### config.mk
export PLATFORM = asap7
export DESIGN_NAME = pwm_capture
export DESIGN_NICKNAME = d
export VERILOG_FILES = /design/src/rtl/pwm_capture.sv
export SDC_FILE = /design/constraint.sdc
export NUM_CORES = 1
export LEC_CHECK = 0
export ABC_AREA = 0
export BUFFER_PORTS_ARGS = -buffer_cell BUFx2_ASAP7_75t_R
export CORE_ASPECT_RATIO = 0.75
export CORE_UTILIZATION = 54
export CORNER = BC
export DETAILED_ROUTE_END_ITERATION = 12
export GPL_TIMING_DRIVEN = 1
export PLACE_DENSITY = 0.78
export SYNTH_ARGS = -nofsm -noshare
export SYNTH_HDL_FRONTEND = slang
export SYNTH_SLANG_ARGS = --single-unit
### constraint.sdc
# times in ps, capacitances in fF
create_clock -name clk -period 210 [get_ports clk]
set_input_delay 42 -clock clk [delete_from_list [all_inputs] [get_ports clk]]
set_output_delay 42 -clock clk [all_outputs]
set_load 5 [all_outputs]
### src/rtl/pwm_capture.sv
// -----------------------------------------------------------------------------
// pwm_capture
//   Measures an external PWM waveform: high time and rise-to-rise period in clk
//   cycles, an 8-bit duty value, and flags for a stuck line (no edge for
//   TIMEOUT cycles) and an off-nominal period (outside PERIOD +/- TOL).
//
// Ports
//   clk         in   1      system clock
//   rst         in   1      asynchronous, active-high reset
//   enable      in   1      1 = measure; 0 = re-arm, hold outputs
//   pwm_in      in   1      asynchronous PWM input
//   duty_cycle  out  8      last measured duty, min(high time, 255)
//   high_cnt    out  CNT_W  last measured high time in cycles
//   period_cnt  out  CNT_W  last measured period (rise to rise) in cycles
//   valid       out  1      one-cycle pulse when the outputs above update
//   stuck       out  1      line static for >= TIMEOUT cycles
//   period_err  out  1      last period outside PERIOD +/- TOL
// -----------------------------------------------------------------------------
module pwm_capture #(
  parameter int CNT_W   = 16,
  parameter int PERIOD  = 256,
  parameter int TOL     = 4,
  parameter int TIMEOUT = 1024
) (
  input  logic             clk,
  input  logic             rst,
  input  logic             enable,
  input  logic             pwm_in,
  output logic [7:0]       duty_cycle,
  output logic [CNT_W-1:0] high_cnt,
  output logic [CNT_W-1:0] period_cnt,
  output logic             valid,
  output logic             stuck,
  output logic             period_err
);

  // Timeout counter can reach TIMEOUT itself, where it parks so the stuck
  // event fires exactly once per static stretch.
  localparam int TCNT_W = $clog2(TIMEOUT + 1);

  localparam logic [CNT_W-1:0]  CNT_MAX   = '1;
  localparam logic [CNT_W-1:0]  DUTY_MAX  = CNT_W'(255);
  localparam logic [CNT_W-1:0]  ERR_LO    = CNT_W'(PERIOD - TOL);
  localparam logic [CNT_W-1:0]  ERR_HI    = CNT_W'(PERIOD + TOL);
  localparam logic [TCNT_W-1:0] TCNT_FIRE = TCNT_W'(TIMEOUT - 1);
  localparam logic [TCNT_W-1:0] TCNT_PARK = TCNT_W'(TIMEOUT);

  typedef enum logic [1:0] {
    WAIT_RISE = 2'd0,
    HIGH      = 2'd1,
    LOW       = 2'd2
  } state_e;

  // ---------------------------------------------------------------------------
  // Input synchronizer and edge detection
  // ---------------------------------------------------------------------------
  logic sync1_q, s_q, s_dly_q;
  logic rise, fall, any_edge;

  // NOTE: sequential state uses non-blocking (<=) so every flop samples the
  // pre-edge value of its source; blocking here would collapse the shift chain.
  always_ff @(posedge clk or posedge rst) begin
    if (rst) begin
      sync1_q <= 1'b0;
      s_q     <= 1'b0;
      s_dly_q <= 1'b0;
    end else begin
      sync1_q <= pwm_in;
      s_q     <= sync1_q;
      s_dly_q <= s_q;
    end
  end

  assign rise     = s_q & ~s_dly_q;
  assign fall     = ~s_q & s_dly_q;
  assign any_edge = rise | fall;

  // ---------------------------------------------------------------------------
  // Datapath registers
  // ---------------------------------------------------------------------------
  state_e             state_q, state_d;
  logic [CNT_W-1:0]   hc_q, hc_d;
  logic [CNT_W-1:0]   pc_q, pc_d;
  logic [TCNT_W-1:0]  tcnt_q, tcnt_d;
  logic [7:0]         duty_q, duty_d;
  logic [CNT_W-1:0]   high_q, high_d;
  logic [CNT_W-1:0]   period_q, period_d;
  logic               valid_q, valid_d;
  logic               stuck_q, stuck_d;
  logic               err_q, err_d;

  // A static line overrides the FSM, except that an edge in the same cycle
  // takes the normal path.
  logic timeout_hit;
  assign timeout_hit = enable && !any_edge && (tcnt_q == TCNT_FIRE);

  function automatic logic [CNT_W-1:0] sat_inc(input logic [CNT_W-1:0] v);
    return (v == CNT_MAX) ? v : v + CNT_W'(1);
  endfunction

  // ---------------------------------------------------------------------------
  // FSM: state register
  // ---------------------------------------------------------------------------
  always_ff @(posedge clk or posedge rst) begin
    if (rst) state_q <= WAIT_RISE;
    else     state_q <= state_d;
  end

  // ---------------------------------------------------------------------------
  // FSM: next state
  // ---------------------------------------------------------------------------
  // NOTE: every combinational output gets a default assignment first, so no
  // path through the block can leave it unassigned and infer a latch.
  always_comb begin
    state_d = state_q;
    if (!enable || timeout_hit) begin
      state_d = WAIT_RISE;
    end else begin
      unique case (state_q)
        WAIT_RISE: if (rise) state_d = HIGH;
        HIGH:      if (fall) state_d = LOW;
        LOW:       if (rise) state_d = HIGH;
        default:   state_d = WAIT_RISE;
      endcase
    end
  end

  // ---------------------------------------------------------------------------
  // FSM: counters and measurement outputs
  // ---------------------------------------------------------------------------
  always_comb begin
    hc_d     = hc_q;
    pc_d     = pc_q;
    tcnt_d   = tcnt_q;
    duty_d   = duty_q;
    high_d   = high_q;
    period_d = period_q;
    stuck_d  = stuck_q;
    err_d    = err_q;
    valid_d  = 1'b0;

    if (!enable) begin
      hc_d   = '0;
      pc_d   = '0;
      tcnt_d = '0;
    end else begin
      if (any_edge)                tcnt_d = '0;
      else if (tcnt_q != TCNT_PARK) tcnt_d = tcnt_q + TCNT_W'(1);

      if (timeout_hit) begin
        stuck_d  = 1'b1;
        duty_d   = s_q ? 8'hFF : 8'h00;
        high_d   = '0;
        period_d = '0;
        err_d    = 1'b0;
        valid_d  = 1'b1;
        hc_d     = '0;
        pc_d     = '0;
      end else begin
        unique case (state_q)
          WAIT_RISE: begin
            // First rise only arms: nothing to report without a full period.
            if (rise) begin
              hc_d = CNT_W'(1);
              pc_d = CNT_W'(1);
            end
          end
          HIGH: begin
            pc_d = sat_inc(pc_q);
            if (s_q) hc_d = sat_inc(hc_q);
          end
          LOW: begin
            if (rise) begin
              high_d   = hc_q;
              period_d = pc_q;
              duty_d   = (hc_q > DUTY_MAX) ? 8'hFF : hc_q[7:0];
              err_d    = (pc_q < ERR_LO) || (pc_q > ERR_HI);
              stuck_d  = 1'b0;
              valid_d  = 1'b1;
              // The rise cycle is the first cycle of the next period.
              hc_d     = CNT_W'(1);
              pc_d     = CNT_W'(1);
            end else begin
              pc_d = sat_inc(pc_q);
            end
          end
          default: ;
        endcase
      end
    end
  end

  always_ff @(posedge clk or posedge rst) begin
    if (rst) begin
      hc_q     <= '0;
      pc_q     <= '0;
      tcnt_q   <= '0;
      duty_q   <= '0;
      high_q   <= '0;
      period_q <= '0;
      valid_q  <= 1'b0;
      stuck_q  <= 1'b0;
      err_q    <= 1'b0;
    end else begin
      hc_q     <= hc_d;
      pc_q     <= pc_d;
      tcnt_q   <= tcnt_d;
      duty_q   <= duty_d;
      high_q   <= high_d;
      period_q <= period_d;
      valid_q  <= valid_d;
      stuck_q  <= stuck_d;
      err_q    <= err_d;
    end
  end

  assign duty_cycle = duty_q;
  assign high_cnt   = high_q;
  assign period_cnt = period_q;
  assign valid      = valid_q;
  assign stuck      = stuck_q;
  assign period_err = err_q;

endmodule

* Yosys cells after proc, flatten, opt, wreduce, memory -nomap -nowiden
Cells that the tools add are included.
W data, S select, Z words.
** Cells by class
- Equality and inequality tests :: 15
- Multiplexer cells :: 39
- Order comparisons :: 3
- Bitwise operators :: 5
- Add/sub/neg operators :: 3
- Reductions and logical operators :: 14
** Operators with widths (number)
- $mux W16 :: 15
- $pmux W16 S3 :: 1
- $mux W8 :: 5
- $mux W11 :: 3
- $add A16 B1 Y16 const B :: 2
- $eq A16 B16 Y1 const B :: 2
- $pmux W16 S2 :: 1
- $gt A16 B8 Y1 const B :: 1
- $gt A16 B9 Y1 const B :: 1
- $lt A16 B8 Y1 const B :: 1
- $ne A4 B4 Y1 const B :: 3
- $add A11 B1 Y11 const B :: 1
- $eq A11 B10 Y1 const B :: 1
- $ne A11 B11 Y1 const B :: 1
- $mux W1 :: 10
- $ne A4 B2 Y1 const B :: 2
- $mux W2 :: 3
- $ne A3 B1 Y1 const B :: 2
- $ne A5 B1 Y1 const B :: 1
- $pmux W2 S2 :: 1
- $reduce_and A2 Y1 :: 2
- $reduce_and A4 Y1 :: 1
- $reduce_bool A2 Y1 :: 2
- $ne A3 B3 Y1 const B :: 1
- other kinds (11) :: 16
** Word-level totals
- Flip-flop bits (word level) :: 91
- Logic and storage cells :: 92
- Bits of input ports :: 4

* Longest topological paths before layout
Gate-level depths: netlist of run 1.
- Depth in word-level cells :: 9
- Gate-level depth with buffers :: 8
- Depth with buffers taken out :: 6

* Worst setup path before layout of run 1
OpenSTA, ideal clock, no wires.
- Path type :: register to register
- From :: reg tcnt_q[1]
- To :: reg pc_q[6]
- Path slack :: -29.3 ps
- Arrival time :: 224.5 ps
- Period minus slack after synthesis :: 239.3 ps
- Required time :: 195.2 ps
- Buffers on the path :: 1
- Cell stages (with the launch flop) :: 7
- Setup time :: 14.8 ps
- Cell sequence :: DFFASRHQNx1 -> OR5x2 -> NOR2x2 -> AOI221x1 -> BUFx6f -> OAI21x1 -> AND3x2
** Between the ends
- Cells in the longest elaborated chain, start to end :: 4
** Ends and longest elaborated chain
- start, declared :: line 84 : logic [TCNT_W-1:0] tcnt_q, tcnt_d;
- start signal, assigned :: line 207 : tcnt_q <= tcnt_d;
- $eq A11 B10 Y1 * :: line 95 : assign timeout_hit = enable && !any_edge && (tcnt_q == TCNT_FIRE);
- $logic_and A1 B1 Y1 * :: line 95
- $ne A5 B1 Y1 (no line) (tied with other cells)
- $reduce_and A2 Y1 (no line) or $mux W16 (tied branches)
- end signal, assigned :: line 206 : pc_q <= pc_d;
- end, declared :: line 83 : logic [CNT_W-1:0] pc_q, pc_d;
Mark *: on every way between the ends. The rest lies on a longest branch, timed or not.
A chain may end at the register's enable or synchronous reset.

* Final worst setup path of run 1
- From :: reg tcnt_q[1]
- To :: reg pc_q[11]
The elaborated chain is that of the path after synthesis.

==> results of run 1 <==
==> Yosys cell counts, drive strengths merged <==
cell,n
OAI21,13
XOR2,2
AO31,1
AND2,9
NOR2,14
AOI21,2
AND5,6
NAND2,24
OR4,15
AO221,9
NOR3,4
AOI221,2
XNOR2,1
OAI22,25
AND4,24
AO32,24
AOI211,2
AO21,20
INV,80
TIEHI,1
DFFASRHQN,91
AND3,23
BUF,31
OA21,4
OR2,9
OR5,6
OA211,7
OR3,18
==> critical path: cells and delay by family (launching register included) <==
family	cells	cell delay (ps)
DFF	1	49
AOI/OAI and AO/OA	2	38
buffers and inverters	1	23
and+or+nand+nor	3	89
==> cell type report <==
cell class,instances,area (um^2),area share
well taps,72,2.100,0.02395
repair buffers,145,12.83,0.1463
tie cells,91,3.980,0.04540
flip-flops and latches,91,34.50,0.3935
clock inverters,5,0.4228,0.004823
multi-input cells,264,29.04,0.3313
clock buffers,11,1.268,0.01447
inverters,80,3.528,0.04025
==> timing repair <==
action                     in CTS  in global routing
resized for setup               3                 11
cloned                          3                  6
hold buffers                    1                  1
setup endpoints to repair      41                 65
setup buffers                   7                  6
hold endpoints to repair        1                  1
pin swaps                       8                 34
==> worst max path at each step <==
stage | start | endpoint | slack, ps | cells after the start
5_1_grt | tcnt_q[1]$_DFFE_PP0P_ | pc_q[11]$_DFFE_PP0P_ | -7 | 6
3_3_place_gp | tcnt_q[0]$_DFFE_PP0P_ | hc_q[9]$_DFFE_PP0P_ | -0.6 | 5
3_5_place_dp | tcnt_q[2]$_DFFE_PP0P_ | hc_q[9]$_DFFE_PP0P_ | -6 | 5
4_1_cts | tcnt_q[1]$_DFFE_PP0P_ | pc_q[9]$_DFFE_PP0P_ | -0.7 | 6
2_1_floorplan | tcnt_q[0]$_DFFE_PP0P_ | pc_q[2]$_DFFE_PP0P_ | -27 | 7
6_report | tcnt_q[1]$_DFFE_PP0P_ | pc_q[11]$_DFFE_PP0P_ | -4 | 6
==> logic make-up after synthesis <==
kind of cell    after synthesis  share of synthesized area
simple gates                152                     0.2129
xor+xnor                      3                   0.006937
other cells                   1                  0.0006306
buf+inv                     111                    0.08745
compound gates              109                     0.1947
flops                        91                     0.4974
==> power by group through the flow <==
| stage | logic (mW) | registers [mW] | clock network [mW] |
|---|---|---|---|
| 4_1_cts | 0.200 | 0.438 | 0.394 |
| 3_5_place_dp | 0.194 | 0.451 | 0 |
| 6_report | 0.207 | 0.438 | 0.393 |
| 2_1_floorplan | 0.156 | 0.449 | 0 |
| 5_1_grt | 0.216 | 0.440 | 0.412 |
| 3_3_place_gp | 0.191 | 0.450 | 0 |
==> routing by layer <==
metal,routed length [um],track usage
M6,0,0
M5,29,0.02429
M4,210,0.03119
M2,533,0.2432
M3,738,0.2084
M7,0,0
==> metrics by stage <==
stage / worst slack [ps] / hold slack (ps) / cells / instance area [um^2] / util
6_report: -3.847 / 5.116 / 759 / 87.67 / 0.6931
5_1_grt: -6.544 / 4.669 / 759 / 87.67 / 0.6931
4_1_cts: -0.6983 / 0.8602 / 746 / 86.36 / 0.6827
3_5_place_dp: -5.564 / 31.74 / 719 / 83.66 / 0.6614
3_3_place_gp: -0.5737 / 31.03 / 719 / 83.66 / 0.6614
2_1_floorplan: -27.09 / 30.83 / 557 / 74.21 / -
==> flip-flops by register name (all words and copies together), names as in the netlist <==
| name | flops |
|---|---|
| period_cnt | 16 |
| hc_q | 16 |
| high_cnt | 16 |
| state_q | 2 |
| s_q | 1 |
| period_err | 1 |
| tcnt_q | 11 |
| s_dly_q | 1 |
| duty_cycle | 8 |
| pc_q | 16 |
| valid | 1 |
| stuck | 1 |
| sync1_q | 1 |
==> key figures, run 1 <==
Run status
  • Status: finished with violations
  • Failing checks: setup timing

Power
  • Internal power: 0.6574 mW
  • Static Leakage: 47.64 nW
  • Gate power share: 0.200
  • Psw: 0.3808 mW
  • Clock Power Share: 0.378
  • Sequential share of power: 0.422
  • Total power: just over 1 mW
  • Sw Ratio: 0.3668
  • PwrDens: 11,840 mW/mm^2
  • Peak supply drop: 4.382 mV

Synthesis
  • Synth unique cells: 40
  • Yosys reg bits: 91
  • Post-synth top area share: 0.4974
  • Post-synthesis sequential area ratio: 0.4974
  • Synth area leaders: DFFASRHQNx1, OAI22x1, INVx1, AO32x1, AND4x1
  • Mapped Area: 69.36 um^2
  • Ys Warns: 1
  • Syn avg cell area: 0.1485 um^2
  • Yosys top cell by area: DFFASRHQNx1
  • Cells after Synth: 467

Global routing
  • Vias in the first global route: 4,999
  • Tot GR Track Use: 0.1032
  • GRT Residual Overflow: 0
  • Global-route wire length before repair: 2386 um
  • Largest net degree at the start of global routing: 41

STA
  • Unrepaired setup endpoints after global routing: yes
  • Clock skew: 4.242 ps
  • Worst slew pin tran: approximately 86 ps
  • FMAX: 4.676 GHz
  • Sum Neg Setup Slack: -17.23 ps
  • Final Hold Viols: 0
  • Tmin final: 213.8 ps
  • Final worst-path cycle share: 1.018
  • Rel. slew slack: 0.7322
  • Fin. max-slew vios: 0
  • Final setup viols: 10
  • Final setup margin: -3.847 ps

Detailed routing
  • DRT iter0 DRCs: 152
  • Routed WL: about 1500 um
  • Average wire per standard cell: ~2 um
  • Drt first pass iters: 4
  • Post-DRT Antenna Nets: 0
  • Via density: 7.299
  • Residual DRC: 0
  • Via count: 5,540

Finish
  • Layout net count: 686
  • Fill cells: 617
  • Area added between synthesis and finish: 26.40%
  • N_diodes: 0
  • Commonest cells after routing, fill and taps aside: DFFASRHQNx1, TIEHIx1, INVx1
  • Share of layout cells above drive strength 1: 0.3130

Floorplanning
  • Initial Util: 0.5483
  • CORE AREA: 126.5 um^2
  • Die width: 15.09 um
  • I/O pins: 47
  • Full die area: roughly 180 um^2
  • Core Rows: 36
  • Die H: 11.82 um

Worst setup path
  • Reg2reg end: pc_q[11]$_DFFE_PP0P_
  • Worst Setup End Kind: flop
  • CP max stage cell: DFFASRHQNx1
  • Worst EP required: 245 ps
  • Worst Reg-to-Reg Cells: 6
  • Crit path DAT: roughly 250 ps
  • Crit-path max cell delay: 49 ps
  • Reg2Reg Setup Slack: -4 ps
  • Startpoint type of the worst setup path: flop
  • Worst setup path class: flop to flop
  • Worst flop-to-flop path startpoint: tcnt_q[1]$_DFFE_PP0P_
  • Critical path peak fanout: 5
  • Crit-path cells: OR5x2 > NOR2x2 > AOI221x1 > BUFx6f > OR4x1 > AOI211x1

CTS
  • Clk pin slew, worst setup/hold paths: 21 ps
  • Clock latency on the worst-skew pair: 50 ps
  • CTS Buf Count: 9
  • Max Buffers Root-to-Sink: 2
  • Sink Count: 91
  • Htree depth: 3
  • CTS root buffer: BUFx4
  • CTS tree: done

Place
  • PortBufs: 46
  • DP HPWL: 1079 um
  • Routability cong.: 0.6135

Run
  • Max Cap Viol: 0

Worst hold path
  • Hold Crit Class: input pin to asynchronous set/reset pin
(Power assumes the default switching activity.)
==> run 2, diff against run 1 <==
--- a/config.mk
+++ b/config.mk
@@ -13,6 +13,7 @@
 export DETAILED_ROUTE_END_ITERATION = 12
 export GPL_TIMING_DRIVEN = 1
 export PLACE_DENSITY = 0.78
+export SKIP_CTS_REPAIR_TIMING = 1
 export SYNTH_ARGS = -nofsm -noshare
 export SYNTH_HDL_FRONTEND = slang
 export SYNTH_SLANG_ARGS = --single-unit
==> key figures, run 2 (synthesis gave the netlist of run 1 again) <==
Detailed routing
  • DRT iter0 DRCs: about 160
  • Post-DRT Antenna Nets: 0
  • Routed WL: 1505 um
  • Via count: 5,440
  • Drt first pass iters: 4
  • Residual DRC: 0
  • Via density: 7.186
  • Average wire per standard cell: 1.988 um

STA
  • Clock skew: 3.925 ps
  • Sum Neg Setup Slack: -180.6 ps
  • Final setup margin: -10.27 ps
  • Worst slew pin tran: 83.26 ps
  • Fin. max-slew vios: 0
  • Final Hold Viols: 0
  • Final worst-path cycle share: 1.049
  • Unrepaired setup endpoints after global routing: yes
  • Final setup viols: 56
  • Rel. slew slack: 0.7398
  • FMAX: approximately 4.5 GHz
  • Tmin final: approximately 220 ps

Floorplanning
  • Die H: ~12 um
  • Full die area: 178.2 um^2
  • Core Rows: 36
  • Die width: 15.09 um
  • CORE AREA: 126.5 um^2
  • I/O pins: 47
  • Initial Util: 0.5483

Place
  • Worst slack at placement: -5.564 ps
  • PortBufs: 46
  • DP HPWL: 1079 um
  • Routability cong.: around 0.61

Worst setup path
  • Crit path DAT: 256 ps
  • Crit-path cells: OR5x2 > BUFx3 > OR4x2 > OR3x1 > XNOR2x2 > AND2x2
  • CP max stage cell: DFFASRHQNx1
  • Worst Setup End Kind: flop
  • Startpoint type of the worst setup path: flop
  • Crit-path max cell delay: 51 ps
  • CP top delay family: simple AND/OR/NAND/NOR gates
  • Critical path peak fanout: 4
  • Worst Path Buf+Inv: 1
  • Worst setup path class: flop to flop
  • Worst path depth: 6
  • Worst flop-to-flop path startpoint: tcnt_q[0]$_DFFE_PP0P_
  • Setup crit start: tcnt_q[0]$_DFFE_PP0P_
  • Worst EP required: between 200 and 250 ps
  • Worst Reg-to-Reg Cells: 6

Power
  • Peak supply drop: 4.363 mV
  • Static Leakage: 47.80 nW
  • PwrDens: ~12,000 mW/mm^2

CTS
  • Sink Count: between 90 and 100
  • Htree depth: 3
  • Clk pin slew, worst setup/hold paths: 21 ps
  • CTS Buf Count: 9
  • Clock latency on the worst-skew pair: about 49 ps
  • CTS root buffer: BUFx4
  • Max Buffers Root-to-Sink: 2
  • CTS tree: done

Run
  • Max Cap Viol: 0

Run status
  • Status: finished with violations
  • Failing checks: setup timing

Worst hold path
  • Hold Crit Class: input pin to asynchronous set/reset pin

Finish
  • Layout net count: 684
  • Area added between synthesis and finish: 26.36%
  • Commonest cells after routing, fill and taps aside: DFFASRHQNx1, TIEHIx1, BUFx3
  • Share of layout cells above drive strength 1: 0.3109
  • N_diodes: 0

Global routing
  • Tot GR Track Use: 0.1013
  • GRT Residual Overflow: 0
  • Global-route wire length before repair: roughly 2300 um
  • Vias in the first global route: 4,930
  • Largest net degree at the start of global routing: 41
[run 2: cell count changes in the layout (fill, tap and decap cells not counted), sizes merged]
| cell | previous run | this run |
|---|---|---|
| BUF | 156 | 154 |
[run 2: cell type report]
type                            instances  area, um^2
Fill cell                             625       38.86
Sequential cell                        91       34.50
Multi-Input combinational cell        264       29.16
Timing Repair Buffer                  143       12.68
Tie cell                               91       3.980
Inverter                               80       3.528
Tap cell                               72       2.100
Clock buffer                           11       1.268
Clock inverter                          5      0.4228
[run 2: worst reg2reg max path, delay by kind of cell, from the launching register on]
kind,cells,stage delay (ps)
flops,1,51
simple gates,4,118
xor+xnor,1,22
buf+inv,1,18
[run 2: metal layers]
| metal | global-route usage | wire length (um) | up-vias |
|---|---|---|---|
| M7 | 0 | 0 | - |
| M2 | 0.2409 | 527 | 2993 |
| M5 | 0.02381 | 31 | 0 |
| M3 | 0.2051 | 728 | 409 |
| M6 | 0 | 0 | 0 |
| M4 | 0.02765 | 217 | 39 |
| M1 | - | - | 1999 |
[run 2: power by group]
group / internal, mW / switching (mW) / leakage, nW
logic: 0.0759 / 0.130 / 37.1
clock network: 0.160 / 0.233 / 1.30
registers: 0.421 / 0.0173 / 9.44
total: 0.657 / 0.380 / 47.8
[run 2: path summary, 6_finish.rpt]
check / to / slack (ps)
hold / removal: high_cnt[12]$_DFFE_PP0P_ / 6
min in group clk: sync1_q$_DFF_PP0_ / 14
max in group asynchronous: pc_q[12]$_DFFE_PP0P_ / 137
setup reg to reg: tcnt_q[10]$_DFFE_PP0P_ / -10
setup / recovery: tcnt_q[10]$_DFFE_PP0P_ / -10
hold reg to reg: s_q$_DFF_PP0_ / 32
[run 2: metrics by stage]
stage | instances | hold WS (ps) | cell area, um^2 | power (mW) | utilization
5_1_grt | 757 | 4.656 | 87.64 | 1.066 | 0.6928
6_report | 757 | 5.909 | 87.64 | 1.038 | 0.6928
3_3_place_gp | 719 | 31.03 | 83.66 | 0.6418 | 0.6614
3_5_place_dp | 719 | 31.74 | 83.66 | 0.6450 | 0.6614
4_1_cts | 735 | -10.99 | 85.35 | 1.026 | 0.6747
2_1_floorplan | 557 | 30.83 | 74.21 | 0.6056 | -
==> run 3, diff against run 2 <==
--- a/config.mk
+++ b/config.mk
@@ -7,12 +7,14 @@
 export LEC_CHECK = 0
 export ABC_AREA = 0
 export BUFFER_PORTS_ARGS = -buffer_cell BUFx2_ASAP7_75t_R
+export CELL_PAD_IN_SITES_DETAIL_PLACEMENT = 1
+export CELL_PAD_IN_SITES_GLOBAL_PLACEMENT = 1
 export CORE_ASPECT_RATIO = 0.75
-export CORE_UTILIZATION = 54
+export CORE_UTILIZATION = 44
 export CORNER = BC
 export DETAILED_ROUTE_END_ITERATION = 12
 export GPL_TIMING_DRIVEN = 1
-export PLACE_DENSITY = 0.78
+export PLACE_DENSITY_LB_ADDON = 0.1
 export SKIP_CTS_REPAIR_TIMING = 1
 export SYNTH_ARGS = -nofsm -noshare
 export SYNTH_HDL_FRONTEND = slang
==> key figures, run 3 (synthesis gave the netlist of run 1 again) <==
Run status
  • Failing checks: setup timing
  • Status: finished with violations

Floorplanning
  • Die H: 12.87 um
  • Full die area: 212.4 um^2
  • Initial Util: 0.4568
  • Die width: 16.50 um
  • Core Rows: 39
  • I/O pins: 47
  • CORE AREA: 151.8 um^2

Worst setup path
  • Worst EP required: 255 ps
  • Reg2Reg Setup Slack: -8 ps
  • Crit path DAT: 263 ps
  • Worst setup path class: flop to flop
  • Worst Path Buf+Inv: 2
  • Startpoint type of the worst setup path: flop
  • Crit-path cells: OR4x1 > OR5x1 > BUFx3 > OAI21x1 > BUFx6f > AOI211x1 > OR3x1
  • Crit-path max cell delay: 51 ps
  • CP max stage cell: DFFASRHQNx1
  • Worst Setup End Kind: flop
  • CP top delay family: simple AND/OR/NAND/NOR gates
  • Critical path peak fanout: 14

Finish
  • Commonest cells after routing, fill and taps aside: DFFASRHQNx1, TIEHIx1, INVx1
  • N_diodes: 0
  • Area added between synthesis and finish: 28.57%
  • Layout net count: a little under 700
  • Share of layout cells above drive strength 1: 0.3160

CTS
  • Clock latency on the worst-skew pair: 49 ps
  • CTS root buffer: BUFx4
  • CTS Buf Count: 9
  • Sink Count: 91
  • Clk pin slew, worst setup/hold paths: just over 20 ps
  • Max Buffers Root-to-Sink: 2
  • Htree depth: 3
  • CTS tree: done

Global routing
  • Vias in the first global route: 4,924
  • Global-route wire length before repair: 2477 um
  • GRT Residual Overflow: 0
  • Largest net degree at the start of global routing: 33
  • Tot GR Track Use: 0.09042

STA
  • Final setup viols: 51
  • Worst slew pin tran: 97.12 ps
  • Tmin final: 217.9 ps
  • Fin. max-slew vios: 0
  • FMAX: 4.590 GHz
  • Final setup margin: -7.857 ps
  • Hold WS: 8.276 ps
  • Clock skew: 3.101 ps
  • Final Hold Viols: 0
  • Rel. slew slack: 0.6965
  • Final worst-path cycle share: 1.037
  • Unrepaired setup endpoints after global routing: yes

Place
  • PortBufs: 46
  • Routability cong.: 0.5574
  • DP HPWL: 1174 um

Detailed routing
  • Drt first pass iters: 4
  • DRT iter0 DRCs: 122
  • M4 wire length: 158 um
  • Via count: around 5,400
  • Post-DRT Antenna Nets: 0
  • Routed WL: 1594 um
  • WL M2: 655 um
  • Residual DRC: 0
  • M3 WL: 754 um
  • Average wire per standard cell: 2.067 um
  • Via density: 7.026

Power
  • Total power: 1.055 mW
  • Static Leakage: 48.98 nW
  • Peak supply drop: 4.699 mV
  • PwrDens: 11,840 mW/mm^2

Run
  • Max Cap Viol: 0

Worst hold path
  • Hold Crit Class: input pin to asynchronous set/reset pin
==> run 3: path summary, 6_finish.rpt <==
| kind | start | end | cells past startpoint |
|---|---|---|---|
| min reg2reg | sync1_q$_DFF_PP0_ | s_q$_DFF_PP0_ | 1 |
| max | tcnt_q[1]$_DFFE_PP0P_ | hc_q[14]$_DFFE_PP0P_ | 7 |
| max reg2reg | tcnt_q[1]$_DFFE_PP0P_ | hc_q[14]$_DFFE_PP0P_ | 7 |
| max in group asynchronous | rst | tcnt_q[9]$_DFFE_PP0P_ | 3 |
| min | rst | high_cnt[9]$_DFFE_PP0P_ | 2 |
| min in group clk | pwm_in | sync1_q$_DFF_PP0_ | 3 |
==> run 3: area by class of cell <==
class	count	area, um^2
clock buffers	13	1.473
clock inverters	3	0.2479
repair buffers	151	13.88
fillers	1110	62.65
tie cells	91	3.980
well taps	78	2.274
inverters	80	3.528
multi-input cells	264	29.29
flip-flops and latches	91	34.50
==> run 3: metal layers <==
| layer | GRT usage | vias up | part of all wire |
|---|---|---|---|
| M7 | 0 | - | 0 |
| M6 | 0 | 0 | 0 |
| M5 | 0.01833 | 0 | 0.016 |
| M4 | 0.02597 | 30 | 0.099 |
| M3 | 0.1690 | 287 | 0.47 |
| M2 | 0.2330 | 3085 | 0.41 |
| M1 | - | 2015 | - |
==> run 3: stage by stage <==
stage               area, um^2  setup WS (ps)  setup TNS [ps]    util  std cells
floorplan                74.21         -27.09          -437.9       -        557
global placement         84.53         -1.512          -1.512  0.5568        733
detailed placement       84.53         -5.254          -9.529  0.5568        733
CTS                      86.26         -8.976          -140.1  0.5681        749
global route             89.17         -12.55          -353.0  0.5873        771
finish                   89.17         -7.857          -126.8  0.5873        771
==> run 3: worst reg2reg max path, stage by stage, from the launching register on <==
cell and delay (ps):
DFFASRHQNx1 51, OR4x1 33, OR5x1 42, BUFx3 18, OAI21x1 10, BUFx6f 20, AOI211x1 18, OR3x1 22
==> run 3: report_power, final <==
part           switching, mW  leakage (nW)  internal, mW  total (mW)
clock network          0.223          1.33         0.177       0.400
logic                  0.133          38.2        0.0842       0.218
registers             0.0166          9.44         0.421       0.438
total                  0.373          49.0         0.682        1.06
